`config.mk`:
```
export PLATFORM = asap7
export DESIGN_NAME = apb_master_bridge
export DESIGN_NICKNAME = d
export VERILOG_FILES = /design/src/rtl/apb_master_bridge.sv
export SDC_FILE = /design/constraint.sdc
export NUM_CORES = 1
export LEC_CHECK = 0
export BUFFER_PORTS_ARGS = -buffer_cell BUFx2_ASAP7_75t_R
export CAP_MARGIN = 20
export CORE_MARGIN = 1
export CORE_UTILIZATION = 40
export CORNER = WC
export DETAILED_ROUTE_END_ITERATION = 10
export PLACE_DENSITY_LB_ADDON = 0.25
export SLEW_MARGIN = 10
export SYNTH_ARGS = -nofsm -noshare
export SYNTH_HDL_FRONTEND = slang
export SYNTH_SLANG_ARGS = --single-unit
```
`constraint.sdc`:
```
# times in ps, capacitances in fF
create_clock -name PCLK -period 410 [get_ports PCLK]
set_input_delay 82 -clock PCLK [delete_from_list [all_inputs] [get_ports PCLK]]
set_output_delay 82 -clock PCLK [all_outputs]
set_load 10 [all_outputs]
```
`src/rtl/apb_master_bridge.sv`:
```
// Single-outstanding APB initiator: valid/ready request port to APB SETUP/ACCESS transfers.
// Optional ACCESS wait-state timeout is enabled with `define APB_MASTER_TIMEOUT_EN.
module apb_master_bridge #(
   parameter int ADDR_W         = 20,
   parameter int TIMEOUT_CYCLES = 256
) (
   input  logic              PCLK,
   input  logic              PRESETn,
   input  logic              req_valid,
   output logic              req_ready,
   input  logic [ADDR_W-1:0] req_addr,
   input  logic              req_write,
   input  logic [31:0]       req_wdata,
   output logic              rsp_valid,
   output logic [31:0]       rsp_rdata,
   output logic              rsp_err,
   output logic              PSEL,
   output logic [ADDR_W-1:0] PADDR,
   output logic              PENABLE,
   output logic              PWRITE,
   output logic [31:0]       PWDATA,
   input  logic [31:0]       PRDATA,
   input  logic              PREADY,
   input  logic              PSLVERR
);

   typedef enum logic [1:0] {IDLE = 2'd0, SETUP = 2'd1, ACCESS = 2'd2} state_t;

   state_t            state_q, state_d;
   logic              psel_q, psel_d;
   logic              penable_q, penable_d;
   logic              pwrite_q, pwrite_d;
   logic [ADDR_W-1:0] paddr_q, paddr_d;
   logic [31:0]       pwdata_q, pwdata_d;
   logic              rsp_valid_q, rsp_valid_d;
   logic [31:0]       rsp_rdata_q, rsp_rdata_d;
   logic              rsp_err_q, rsp_err_d;
   logic              timeout;

`ifdef APB_MASTER_TIMEOUT_EN
   localparam int CNT_W = $clog2(TIMEOUT_CYCLES + 1);

   logic [CNT_W-1:0] cnt_q, cnt_d;

   // Counts stalled ACCESS cycles; the abort fires on the last allowed stalled cycle.
   always_comb begin
      cnt_d = cnt_q;
      if (state_q == IDLE && req_valid) begin
         cnt_d = '0;
      end else if (state_q == ACCESS && !PREADY) begin
         cnt_d = cnt_q + 1'b1;
      end
   end

   assign timeout = (state_q == ACCESS) && !PREADY &&
                    (cnt_q == CNT_W'(TIMEOUT_CYCLES - 1));

   always_ff @(posedge PCLK or negedge PRESETn) begin
      if (!PRESETn) begin
         cnt_q <= '0;
      end else begin
         cnt_q <= cnt_d;
      end
   end
`else
   assign timeout = 1'b0;
`endif

   always_ff @(posedge PCLK or negedge PRESETn) begin
      if (!PRESETn) begin
         state_q <= IDLE;
      end else begin
         state_q <= state_d;
      end
   end

   always_comb begin
      state_d = state_q;
      case (state_q)
         IDLE:    if (req_valid) state_d = SETUP;
         SETUP:   state_d = ACCESS;
         ACCESS:  if (PREADY || timeout) state_d = IDLE;
         default: state_d = IDLE;
      endcase
   end

   // Address/control hold their last value outside a transfer; only IDLE reloads them.
   always_comb begin
      psel_d      = psel_q;
      penable_d   = penable_q;
      pwrite_d    = pwrite_q;
      paddr_d     = paddr_q;
      pwdata_d    = pwdata_q;
      rsp_valid_d = 1'b0;
      rsp_rdata_d = rsp_rdata_q;
      rsp_err_d   = rsp_err_q;
      case (state_q)
         IDLE: begin
            if (req_valid) begin
               paddr_d   = req_addr & ~ADDR_W'(3);
               pwrite_d  = req_write;
               pwdata_d  = req_wdata;
               psel_d    = 1'b1;
               penable_d = 1'b0;
            end
         end
         SETUP: begin
            penable_d = 1'b1;
         end
         ACCESS: begin
            if (PREADY) begin
               psel_d      = 1'b0;
               penable_d   = 1'b0;
               rsp_valid_d = 1'b1;
               rsp_err_d   = PSLVERR;
               rsp_rdata_d = pwrite_q ? 32'd0 : PRDATA;
            end else if (timeout) begin
               psel_d      = 1'b0;
               penable_d   = 1'b0;
               rsp_valid_d = 1'b1;
               rsp_err_d   = 1'b1;
               rsp_rdata_d = 32'd0;
            end
         end
         default: begin
            psel_d    = 1'b0;
            penable_d = 1'b0;
         end
      endcase
   end

   always_ff @(posedge PCLK or negedge PRESETn) begin
      if (!PRESETn) begin
         psel_q      <= 1'b0;
         penable_q   <= 1'b0;
         pwrite_q    <= 1'b0;
         paddr_q     <= '0;
         pwdata_q    <= 32'd0;
         rsp_valid_q <= 1'b0;
         rsp_rdata_q <= 32'd0;
         rsp_err_q   <= 1'b0;
      end else begin
         psel_q      <= psel_d;
         penable_q   <= penable_d;
         pwrite_q    <= pwrite_d;
         paddr_q     <= paddr_d;
         pwdata_q    <= pwdata_d;
         rsp_valid_q <= rsp_valid_d;
         rsp_rdata_q <= rsp_rdata_d;
         rsp_err_q   <= rsp_err_d;
      end
   end

   assign req_ready = (state_q == IDLE);
   assign PSEL      = psel_q;
   assign PENABLE   = penable_q;
   assign PWRITE    = pwrite_q;
   assign PADDR     = paddr_q;
   assign PWDATA    = pwdata_q;
   assign rsp_valid = rsp_valid_q;
   assign rsp_rdata = rsp_rdata_q;
   assign rsp_err   = rsp_err_q;

endmodule

```
# Word level (Yosys, flattened, before mapping)
# Cells that the tools add are included.
# totals
reg_bits	89
input_bits	90
output_inout_bits	90
word_cells	32
# op_classes
n_eq_ne	4
muxes	13
bitwise	1
reduce_logical	5
# ops
operator	count
$mux 32	2
$mux 1	6
$pmux 1 s3	2
$pmux 2 s3	1
$reduce_and 2->1	3
$mux 2	2
$ne 2x2->1 const B	2
$reduce_and 3->1	1
$eq 2x1->1 const B	1
$eq 2x2->1 const B	1
$logic_not 2->1	1
$not 1->1	1

# Depth between registers and ports, before layout
# depth
depth_word	3
mapped_depth	6
mapped_depth_nobuf	4

# Least setup slack after synthesis
# OpenSTA, ideal clock, no wires.
# synth_timing
path_kind	register to register
startpoint	register, netlist name PENABLE
endpoint	register rsp_rdata_q[10] (netlist: rsp_rdata[10])
setup_time_ps	35.5
arrival_ps	309.7
slack_ps	64.8
path_stages_with_launch	7
path_buffers	3
synth_period_minus_slack_ps	345.2
cell_sequence	DFFASRHQNx1 -> BUFx6f -> INVx4 -> AND3x1 -> BUFx3 -> BUFx3 -> OA21x2
# synth_rtl
item	line	source
to (signal assigned)	149	rsp_rdata_q <= rsp_rdata_d;
to (decl)	36	logic [31:0] rsp_rdata_q, rsp_rdata_d;

==> metrics.yaml <==
global_routing:
  grt_remaining_overflow: 0
  grt_pass1_wl_um: 2032
  first_global_vias: 4268
  grt_start_max_net_pins: 47
  groute.usage.overall_pct: 8.080
yosys:
  async_flop_share_pct: 100.0
  post_synth_top_area_share_pct: 56.59
  netlist_top_cells_area: "DFFASRHQNx1_ASAP7_75t_R 57%, AND2x2_ASAP7_75t_R 12%, AO21x1_ASAP7_75t_R 7.6%, INVx1_ASAP7_75t_R 6.5%, OA21x2_ASAP7_75t_R 5.9%"
  combinational_family_with_the_most_area_after_synthesis: "simple AND/OR/NAND/NOR gates"
  synth.yosys.warnings: 1
  synth_most_common_cell: "DFFASRHQNx1_ASAP7_75t_R"
  synthSimpleGateAreaFrac_pct: 18.30
  synth.largest_area_cell: "DFFASRHQNx1_ASAP7_75t_R"
  synthesis.instances: 413
  synth_compound_area_share_pct: 13.85
  synth_ff_type: "DFFASRHQNx1_ASAP7_75t_R"
  syn_avg_cell_area_um2: 0.1427
  yosysSeqAreaShare_pct: 56.59
  number_of_distinct_library_cells_after_synthesis: 17
  postSynthRegisterBits: 88
  synthAdderAreaFrac_pct: 0
  post_synth_xor_area_fraction_pct: 0
  ys_top_cells_by_count: "88 x DFFASRHQNx1_ASAP7_75t_R, 87 x INVx1_ASAP7_75t_R, 83 x AND2x2_ASAP7_75t_R"
  synthesis.area_um2: 58.95
power:
  p_sw_mw: 0.6781
  internal_power_mw: 0.6509
  power.density_nw_per_um2: 16930
  pwr-share-seq_pct: 28.3
  power_mw: 1.330
  power.static_leakage_nw: 742.8
  swShare_pct: 51.00
  comb_power_share_pct: 63.0
  power.ir.vdd_worst_mv: 3.219
  p_clk_share_pct: 8.6
worst_hold_path:
  holdCritPathClass: "in2async"
clocking:
  postCtsHoldBufs: 0
  clkLatencyLatePin_ps: 93
  cts_num_sinks: 88
  cts.root.buffer_cell: "BUFx4_ASAP7_75t_R"
  cts_htree_levels: 3
  clockBufferDepth: 2
  cts_inserted_buffers: 9
  tritoncts: "done"
  clkSlewWorstSetupHoldPaths_ps: 38
floorplan:
  die-width_um: 14.14
  initial_core_util_pct: 41.02
  fp.dieArea_um2: 199.9
  die_height_um: 14.14
  std_cell_rows: 44
  core_um2: 143.7
  io_pins: 180
setup_path:
  cp-end-kind: "flop"
  worst_r2r_startpoint: "PENABLE"
  worst_setup_path_start_kind: "flop"
  critical_path.startpoint: "PENABLE"
  worstPathMaxFanout: 33
  reg2reg_slack_ps: 20
  worst-endpoint-arrival_ps: 454
  critical_path_class: "reg2reg"
  timing.reg2reg.worst_path_depth: 4
  critical_path_required_ps: 473
  critical_path.reg2reg.endpoint: "rsp_rdata[18]"
layout:
  antenna_cells: 0
  post_layout_nonfiller_instances: 768
  nFillCells: 817
  layout.nets: 765
  post_route_utilization_pct: 54.66
  syn_to_final_growth_pct: 33.24
  share_of_final_layout_standard_cells_stronger_than_drive_strength_1_pct: 47.79
timing:
  final-hold-violation-count: 0
  worst_pin_slew_ps: 188.3
  worst_slew_margin_rel_pct: 41.15
  setup_violations: 0
  fin_ws_ps: 19.72
  rsz0062_at_grt: "false"
  slew_viol_final: 0
  minimum_clock_period_after_layout_ps: 390.3
  timing.final.crit_share_pct: 95.19
  setup_tns_ps: 0
  fmaxAchievable_mhz: 2562
  final.setup_skew_ps: 7.168
placed_design:
  dpl.hpwl_um: 951.6
  portBuffers: 175
  place_congestion: 0.5615
  pre_cts_ws_ps: 29.08
  place_inst: 749
outcome:
  run_status: "finished clean"
route:
  vias: 4436
  wl_per_cell_um: 1.698
  drt_drc_violations_left: 0
  antenna_left: 0
  viasPerCell: 5.776
  drtIter0Drc: 106
  drt-pass1-iter-count: 4
  total_wirelength_um: 1304
flow_run:
  max-cap-violations: 0
cells by family after synthesis:
family / count (synthesis)
other cells: 2
compound gates: 87
flops: 88
buf+inv: 115
simple gates: 121
cell usage in the layout (no fill, tap or decap), drive strengths merged:
| cell type | n |
|---|---|
| OA21 | 34 |
| DFFASRHQN | 88 |
| NAND2 | 2 |
| AO21 | 51 |
| OAI21 | 2 |
| BUF | 203 |
| AND3 | 1 |
| AND2 | 83 |
| TIELO | 2 |
| OR3 | 34 |
| TIEHI | 88 |
| INV | 91 |
| NAND3 | 1 |
routing by layer:
layer | wire [um] | track usage [%] | part of all wire (%) | vias to the layer above
M1 | - | - | - | 1681
M2 | 476 | 18.27 | 37 | 2332
M3 | 550 | 13.66 | 42 | 328
M4 | 190 | 4.451 | 15 | 95
M5 | 87 | 4.077 | 6.7 | 0
M6 | 0 | 0 | 0 | 0
M7 | 0 | 0 | 0 | -
final cells by class:
| type | instances | area (um^2) | area share, % |
|---|---|---|---|
| clock buffers | 14 | 1.516 | 1.931 |
| clock inverters | 2 | 0.1458 | 0.1856 |
| inverters | 89 | 3.980 | 5.068 |
| multi-input cells | 208 | 18.95 | 24.13 |
| flip-flops and latches | 88 | 33.36 | 42.47 |
| well taps | 88 | 2.566 | 3.267 |
| tie cells | 90 | 3.937 | 5.012 |
| repair buffers | 189 | 14.08 | 17.93 |
critical path, stage by stage (launching register included):
cell and delay, ps:
DFFASRHQNx1_ASAP7_75t_R 113, BUFx2_ASAP7_75t_R 54, BUFx2_ASAP7_75t_R 107, OR3x1_ASAP7_75t_R 49
OA21x2_ASAP7_75t_R 33
timing repair:
action	CTS	global route
setup buffers	3	0
setup endpoints to repair	2	6
resized for setup	0	2
state kept, by name (all words and copies together) (netlist names):
signal,flops
rsp_rdata,32
PWDATA,32
PADDR,18
PSEL,1
rsp_valid,1
PENABLE,1
PWRITE,1
rsp_err,1
state_q,1
through the flow:
stage,instance area [um^2],hold WS [ps]
floorplan,62.80,53.75
global placement,76.62,102.3
detailed placement,76.62,101.8
CTS,78.51,14.54
global route,78.54,8.229
finish,78.54,10.02
power by group through the flow:
stage	Combinational (mW)	Sequential [mW]	Clock, mW
finish	0.838	0.376	0.115
detailed placement	0.834	0.386	0
CTS	0.843	0.377	0.117
floorplan	0.692	0.380	0
global route	0.867	0.381	0.123
global placement	0.830	0.385	0
worst max-delay path by stage:
| stage | endpoint | slack [ps] | cells past startpoint |
|---|---|---|---|
| after floorplan | rsp_rdata[10] | 65 | 6 |
| after global placement | PADDR[14] | 35 | 3 |
| after detailed placement | PWDATA[19] | 29 | 3 |
| after CTS | req_ready | 8 | 2 |
| after global routing | rsp_rdata[22] | 4 | 4 |
| final | rsp_rdata[18] | 20 | 4 |
(Power assumes the default switching activity.)
